### src/rtl/alu_rs.sv
// -----------------------------------------------------------------------------
// alu_rs : reservation station for the ALU path of the tag-renamed OoO core.
//
// Buffers dispatched instructions (opcode, two operand value/tag pairs,
// immediate, destination tag), snoops the common data bus to wake pending
// operands and issues the lowest-index ready entry to the ALU.
//
// Ports
//   clk, rst              clock (rising edge), async active-high reset
//   flush                 synchronous clear of every entry and of enIssue
//   enDisp, disp*         dispatch request and instruction fields
//   full                  all entries valid (combinational from valid bits)
//   enCdb, cdbTag, cdbData  common data bus broadcast
//   aluReady              ALU accepts an issue at this edge
//   enIssue, issue*       registered issue valid and instruction fields
// -----------------------------------------------------------------------------
module alu_rs #(
    parameter int DATA_W   = 32,
    parameter int TAG_W    = 4,
    parameter int TAG_FREE = 0,
    parameter int OP_W     = 6,
    parameter int ENTRIES  = 8
) (
    input  logic              clk,
    input  logic              rst,
    input  logic              flush,
    input  logic              enDisp,
    input  logic [OP_W-1:0]   dispOp,
    input  logic [DATA_W-1:0] dispDataO,
    input  logic [TAG_W-1:0]  dispTagO,
    input  logic [DATA_W-1:0] dispDataT,
    input  logic [TAG_W-1:0]  dispTagT,
    input  logic [DATA_W-1:0] dispImm,
    input  logic [TAG_W-1:0]  dispDest,
    output logic              full,
    input  logic              enCdb,
    input  logic [TAG_W-1:0]  cdbTag,
    input  logic [DATA_W-1:0] cdbData,
    input  logic              aluReady,
    output logic              enIssue,
    output logic [OP_W-1:0]   issueOp,
    output logic [DATA_W-1:0] issueDataO,
    output logic [DATA_W-1:0] issueDataT,
    output logic [DATA_W-1:0] issueImm,
    output logic [TAG_W-1:0]  issueDest
);

    localparam int IDX_W = (ENTRIES > 1) ? $clog2(ENTRIES) : 1;
    localparam logic [TAG_W-1:0] TAG_FREE_C = TAG_W'(TAG_FREE);

    // Entry storage
    logic [ENTRIES-1:0] valid_r;
    logic [OP_W-1:0]    op_r     [ENTRIES];
    logic [DATA_W-1:0]  data_o_r [ENTRIES];
    logic [TAG_W-1:0]   tag_o_r  [ENTRIES];
    logic [DATA_W-1:0]  data_t_r [ENTRIES];
    logic [TAG_W-1:0]   tag_t_r  [ENTRIES];
    logic [DATA_W-1:0]  imm_r    [ENTRIES];
    logic [TAG_W-1:0]   dest_r   [ENTRIES];

    // Issue registers
    logic              en_issue_r;
    logic [OP_W-1:0]   issue_op_r;
    logic [DATA_W-1:0] issue_data_o_r;
    logic [DATA_W-1:0] issue_data_t_r;
    logic [DATA_W-1:0] issue_imm_r;
    logic [TAG_W-1:0]  issue_dest_r;

    // Combinational helpers
    logic [ENTRIES-1:0] ready_s;
    logic [ENTRIES-1:0] wake_o_s;
    logic [ENTRIES-1:0] wake_t_s;
    logic [IDX_W-1:0]   sel_idx_s;
    logic               sel_found_s;
    logic [IDX_W-1:0]   free_idx_s;
    logic               full_s;
    logic               cdb_live_s;
    logic               disp_fire_s;
    logic               issue_fire_s;
    logic [DATA_W-1:0]  disp_data_o_s;
    logic [TAG_W-1:0]   disp_tag_o_s;
    logic [DATA_W-1:0]  disp_data_t_s;
    logic [TAG_W-1:0]   disp_tag_t_s;

    // Per-entry readiness and CDB tag match (a TAG_FREE broadcast never matches)
    always_comb begin
        ready_s    = '0;
        wake_o_s   = '0;
        wake_t_s   = '0;
        cdb_live_s = enCdb && (cdbTag != TAG_FREE_C);
        for (int i = 0; i < ENTRIES; i++) begin
            ready_s[i]  = valid_r[i] && (tag_o_r[i] == TAG_FREE_C) && (tag_t_r[i] == TAG_FREE_C);
            wake_o_s[i] = valid_r[i] && cdb_live_s && (tag_o_r[i] == cdbTag);
            wake_t_s[i] = valid_r[i] && cdb_live_s && (tag_t_r[i] == cdbTag);
        end
    end

    // Priority pick: lowest-index ready entry and lowest-index free entry.
    // Scanning downward lets the lowest index overwrite earlier hits.
    always_comb begin
        sel_idx_s   = '0;
        sel_found_s = 1'b0;
        free_idx_s  = '0;
        for (int i = ENTRIES - 1; i >= 0; i--) begin
            if (ready_s[i]) begin
                sel_idx_s   = IDX_W'(i);
                sel_found_s = 1'b1;
            end else begin
                sel_idx_s   = sel_idx_s;
                sel_found_s = sel_found_s;
            end
            if (!valid_r[i]) begin
                free_idx_s = IDX_W'(i);
            end else begin
                free_idx_s = free_idx_s;
            end
        end
    end

    // Handshakes and dispatch-time bypass of an operand being broadcast now
    always_comb begin
        full_s       = &valid_r;
        disp_fire_s  = enDisp && !full_s;
        issue_fire_s = sel_found_s && aluReady;
        if (cdb_live_s && (dispTagO == cdbTag)) begin
            disp_data_o_s = cdbData;
            disp_tag_o_s  = TAG_FREE_C;
        end else begin
            disp_data_o_s = dispDataO;
            disp_tag_o_s  = dispTagO;
        end
        if (cdb_live_s && (dispTagT == cdbTag)) begin
            disp_data_t_s = cdbData;
            disp_tag_t_s  = TAG_FREE_C;
        end else begin
            disp_data_t_s = dispDataT;
            disp_tag_t_s  = dispTagT;
        end
    end

    // Entry array: wakeup, issue de-allocation and dispatch allocation.
    // The dispatched slot is invalid before the edge, so it can never be the
    // issuing slot nor a wakeup target in the same cycle.
    always_ff @(posedge clk or posedge rst) begin
        if (rst) begin
            valid_r <= '0;
            for (int i = 0; i < ENTRIES; i++) begin
                op_r[i]     <= '0;
                data_o_r[i] <= '0;
                tag_o_r[i]  <= '0;
                data_t_r[i] <= '0;
                tag_t_r[i]  <= '0;
                imm_r[i]    <= '0;
                dest_r[i]   <= '0;
            end
        end else if (flush) begin
            valid_r <= '0;
        end else begin
            for (int i = 0; i < ENTRIES; i++) begin
                if (wake_o_s[i]) begin
                    data_o_r[i] <= cdbData;
                    tag_o_r[i]  <= TAG_FREE_C;
                end
                if (wake_t_s[i]) begin
                    data_t_r[i] <= cdbData;
                    tag_t_r[i]  <= TAG_FREE_C;
                end
                if (issue_fire_s && (sel_idx_s == IDX_W'(i))) begin
                    valid_r[i] <= 1'b0;
                end
                if (disp_fire_s && (free_idx_s == IDX_W'(i))) begin
                    valid_r[i]  <= 1'b1;
                    op_r[i]     <= dispOp;
                    data_o_r[i] <= disp_data_o_s;
                    tag_o_r[i]  <= disp_tag_o_s;
                    data_t_r[i] <= disp_data_t_s;
                    tag_t_r[i]  <= disp_tag_t_s;
                    imm_r[i]    <= dispImm;
                    dest_r[i]   <= dispDest;
                end
            end
        end
    end

    // Issue registers: fields hold between issues, enIssue qualifies them
    always_ff @(posedge clk or posedge rst) begin
        if (rst) begin
            en_issue_r     <= 1'b0;
            issue_op_r     <= '0;
            issue_data_o_r <= '0;
            issue_data_t_r <= '0;
            issue_imm_r    <= '0;
            issue_dest_r   <= '0;
        end else if (flush) begin
            en_issue_r <= 1'b0;
        end else if (issue_fire_s) begin
            en_issue_r     <= 1'b1;
            issue_op_r     <= op_r[sel_idx_s];
            issue_data_o_r <= data_o_r[sel_idx_s];
            issue_data_t_r <= data_t_r[sel_idx_s];
            issue_imm_r    <= imm_r[sel_idx_s];
            issue_dest_r   <= dest_r[sel_idx_s];
        end else begin
            en_issue_r <= 1'b0;
        end
    end

    assign full       = full_s;
    assign enIssue    = en_issue_r;
    assign issueOp    = issue_op_r;
    assign issueDataO = issue_data_o_r;
    assign issueDataT = issue_data_t_r;
    assign issueImm   = issue_imm_r;
    assign issueDest  = issue_dest_r;

endmodule

### config.mk
export PLATFORM = asap7
export DESIGN_NAME = alu_rs
export DESIGN_NICKNAME = d
export VERILOG_FILES = /design/src/rtl/alu_rs.sv
export SDC_FILE = /design/constraint.sdc
export NUM_CORES = 2
export LEC_CHECK = 0
export BUFFER_PORTS_ARGS = -buffer_cell BUFx2_ASAP7_75t_R
export CAP_MARGIN = 10
export CORE_UTILIZATION = 49
export CORNER = TC
export CTS_BUF_LIST = BUFx4_ASAP7_75t_R
export CTS_CLUSTER_SIZE = 40
export DETAILED_ROUTE_END_ITERATION = 10
export PLACE_DENSITY = 0.77
export SLEW_MARGIN = 20
export SYNTH_ARGS = -nofsm -noshare
export SYNTH_HDL_FRONTEND = slang
export SYNTH_SLANG_ARGS = --single-unit
### constraint.sdc
# times in ps, capacitances in fF
create_clock -name clk -period 8370 [get_ports clk]
set_clock_uncertainty 5 [all_clocks]
set_input_delay 1674 -clock clk [delete_from_list [all_inputs] [get_ports clk]]
set_output_delay 1674 -clock clk [all_outputs]
set_load 2 [all_outputs]
==> results.txt <==
The flow ran to the end, but the final reports show violations. The final reports fail on slew limit. In this run the most critical hold path is launched from tag_o_r[6]$_DFFE_PP0P_. After the flow finishes, the layout carries non-filler instances totaling 7671. The max-slew headroom at the worst pin is -14.45%, and the utilization of the core after routing is 53.81%. The worst-margin pin slew is 366.2 ps. Summing all multi-input logic gate instances after layout gives 410.4 sq um. Synthesis handed over a netlist of 6165 instances. For this design, the CTS-stage hold fixing added 0 buffers. The detail route stage leaves a number of antenna-violating nets equal to 0.

After the first detailed-routing iteration, the DRC count stood at 1786. The pre-antenna-repair detailed-routing pass consisted of 5 iterations. The tools report the maximum number of pins on one net before global-route repair as 175. Max-cap violations in this run came to 0. The number of vias per cell is 8.405, and the latest clock arrival within the worst-skew pair is 135 ps. In this run the worst path has a maximum fanout of 172. Measured along the y axis, the die boundary spans 43.90 microns. Clock transition at the register clock pins on the worst setup and hold paths after CTS: 17 ps. In this run the worst hold path is classified as reg -> reg. Derived from the worst setup path, the maximum achievable clock frequency is 462.4 MHz. The worst-case reg-to-reg path depth is 10, and the total power draw is 0.3453 mW. Floorplan die width: 43.90 microns. The worst path meets setup with 6207 ps of slack. In the layout the commonest cells are AO21x1_ASAP7_75t_R, DFFASRHQNx1_ASAP7_75t_R, TIEHIx1_ASAP7_75t_R. Among all flip-flop cells after synthesis, the most frequent one is DFFASRHQNx1_ASAP7_75t_R.

TritonCTS built the clock tree. The number of hold violations in the final report came out at 0. The worst path needs 2163 ps of the cycle, external delays included.

The tools report the worst path arrival time as 2265 ps. The count of synthesis-stage warnings from yosys is 1. The root buffer cell chosen for the clock tree is BUFx4_ASAP7_75t_R. The initial standard-cell utilization of the core was 49.44%; the via count of the first global-routing pass was 56610. The quantity of I/O buffers inserted on ports works out to 263. The first global-routing pass estimated 33.22 mm of wire. The I/O pin count is 264, and the filler cell count is 8689. The number of antenna repair diodes is 0, and the footprint of the flip-flops and latches is 389.3 sq um. Power per cell area: 368.8 nW/um^2. The tools report the category of the worst setup path capture point as a flop. For the number of distinct standard cells referenced by the synthesized netlist, the log shows 36.

For the worst setup path, the data required time is 8473 ps. The final setup TNS is 0 ps, and the fraction of registers with async set/reset is 100.0%. The area growth from synthesis to final layout was 8.833%; the placed cell count was 7360.

In the final layout, the share of cells above drive strength 1 is 25.20%. Count of unresolved DRC violations after routing: 0. The synthesized design contains 1027 register bits. The worst hold path cell count was 1; the worst-case vdd ir drop was 140.1 uV. The number of clock sinks is 1027. Setup violations remaining at the end of the flow were counted as 0.

The wire length after detailed routing was 22.42 mm; the floorplan die area was 1927 sq um. The minimum setup slack among reg-to-reg paths is 7589 ps. The longest clock path from root to sink contains 3 buffers. After synthesis, flip-flops and latches occupy 45.25% of the total area.

For the count of pins over their slew limit, the log shows 106. In the global route stage, overall resource usage came out at 13.56%. The synthesized netlist occupies a cell area of 860.3 sq um.

The floorplan row count was 154. The number of clock buffers added by TritonCTS is 178. The path with the worst hold slack has its endpoint at tag_o_r[6]$_DFFE_PP0P_. At the end of routability-driven placement, the weighted congestion stood at 0.5757. Dividing the final minimum period by the clock period gives 25.84%. The post-CTS setup repair buffer count is 0, and the total congestion overflow after global routing is 0. Setup repair after global routing left no endpoint under its margin. In this run the critical register-to-register path is launched from valid_r[0]$_DFFE_PP0P_. The critical path startpoint category is an input port. Post-CTS repair changed the size of 0 cells. The core region is 1740 sq um.

The run gives 716.1 nW as the leakage component of the power. At the end of the flow, the number of nets in the layout was 7331. The capturing point of the worst reg2reg path was issueDataT[18]$_DFFE_PP0P_.

After synthesis, the mean cell area works out to 0.1396 sq um. The routed layout has 64480 vias. The library cell used most frequently in the layout, excluding fill and tap cells, is AO21x1_ASAP7_75t_R. Dividing the detail-routed wire length by the instance count gives 2.923 microns. OpenSTA, run right after detailed placement, puts the worst setup slack at 6109 ps. The category of the most critical setup path is in -> reg. The HPWL after detailed placement is 12.72 mm. The number of levels the H-tree was split into came out at 4.
==> layer usage <==
metal  up-vias  global-route usage, %  part of all wire (%)  routed length, microns
M1       22100                      -                     -                       -
M2       35550                  31.71                    30                    6820
M3        6140                  26.48                    47                   10540
M4         652                  4.881                    18                    4090
M5          24                  3.865                   4.2                     944
M6           6                      0                 0.049                      11
M7           -                0.05981                 0.067                      15
==> metrics by stage <==
stage | area, sq um | hold WS (ps)
finish | 936.3 | 57.16
global route | 936.3 | 58.71
CTS | 928.7 | 57.61
detailed placement | 900.0 | 58.04
global placement | 900.0 | 57.57
floorplan | 905.2 | 54.83
==> how the worst max path moves through the flow <==
| stage | from | to | slack [ps] |
|---|---|---|---|
| final | cdbTag[1] | data_t_r[136]$_DFFE_PP0P_ | 6207 |
| after global placement | cdbTag[0] | data_o_r[82]$_DFFE_PP0P_ | 6105 |
| after CTS | cdbTag[0] | data_o_r[79]$_DFFE_PP0P_ | 6252 |
| after global routing | cdbTag[0] | data_o_r[80]$_DFFE_PP0P_ | 6278 |
| after floorplan | rst | data_o_r[0]$_DFFE_PP0P_ | 3805 |
| after detailed placement | flush | issueDataT[14]$_DFFE_PP0P_ | 6109 |
==> logic make-up after synthesis <==
family,share of synthesized area (%)
other,0.005084
AO/OA/AOI/OAI,26.13
AND/OR/NAND/NOR,20.27
buffers and inverters,7.040
flip-flops,45.25
XOR/XNOR,1.305
==> report_power, final <==
part,internal (mW),total [mW],switching (mW)
Clock,0.0574,0.111,0.0531
Sequential,0.145,0.157,0.0115
Combinational,0.0406,0.0776,0.0365
==> cell type report <==
cell class,instances,share of cell area (%)
clock buffers,270,2.943
tie cells,1027,4.798
inverters,342,1.605
multi-input cells,4229,43.83
clock inverters,20,0.1261
well taps,386,1.202
repair buffers,370,3.913
flip-flops and latches,1027,41.58
==> registers in the layout, summed over array words and instances, names as in the netlist <==
signal	count
data_o_r	256
data_t_r	256
imm_r	256
op_r	48
dest_r	32
issueDataO	32
issueDataT	32
issueImm	32
tag_o_r	32
tag_t_r	32
valid_r	8
issueOp	6
issueDest	4
enIssue	1
==> synth_stat cells (all sizes together) (105+ instances only) <==
cell type	n	area share, %
AO21	1324	13
DFFASRHQN	1027	45
BUF	566	5.3
NAND2	515	5.2
NOR2	458	4.7
AND2	412	4.2
AND3	389	4.0
INV	342	1.7
OA21	342	4.1
OA211	222	3.0
OR3	129	1.3
AO22	105	1.8
==> critical path, stage by stage <==
cell,delay [ps]
BUFx2_ASAP7_75t_R,57
XNOR2x2_ASAP7_75t_R,39
AND4x1_ASAP7_75t_R,47
NAND2x2_ASAP7_75t_R,17
BUFx10_ASAP7_75t_R,39
NAND2x1_ASAP7_75t_R,166
BUFx3_ASAP7_75t_R,68
AO21x1_ASAP7_75t_R,30
AO21x1_ASAP7_75t_R,20
Power figures use the tool's default switching activity.
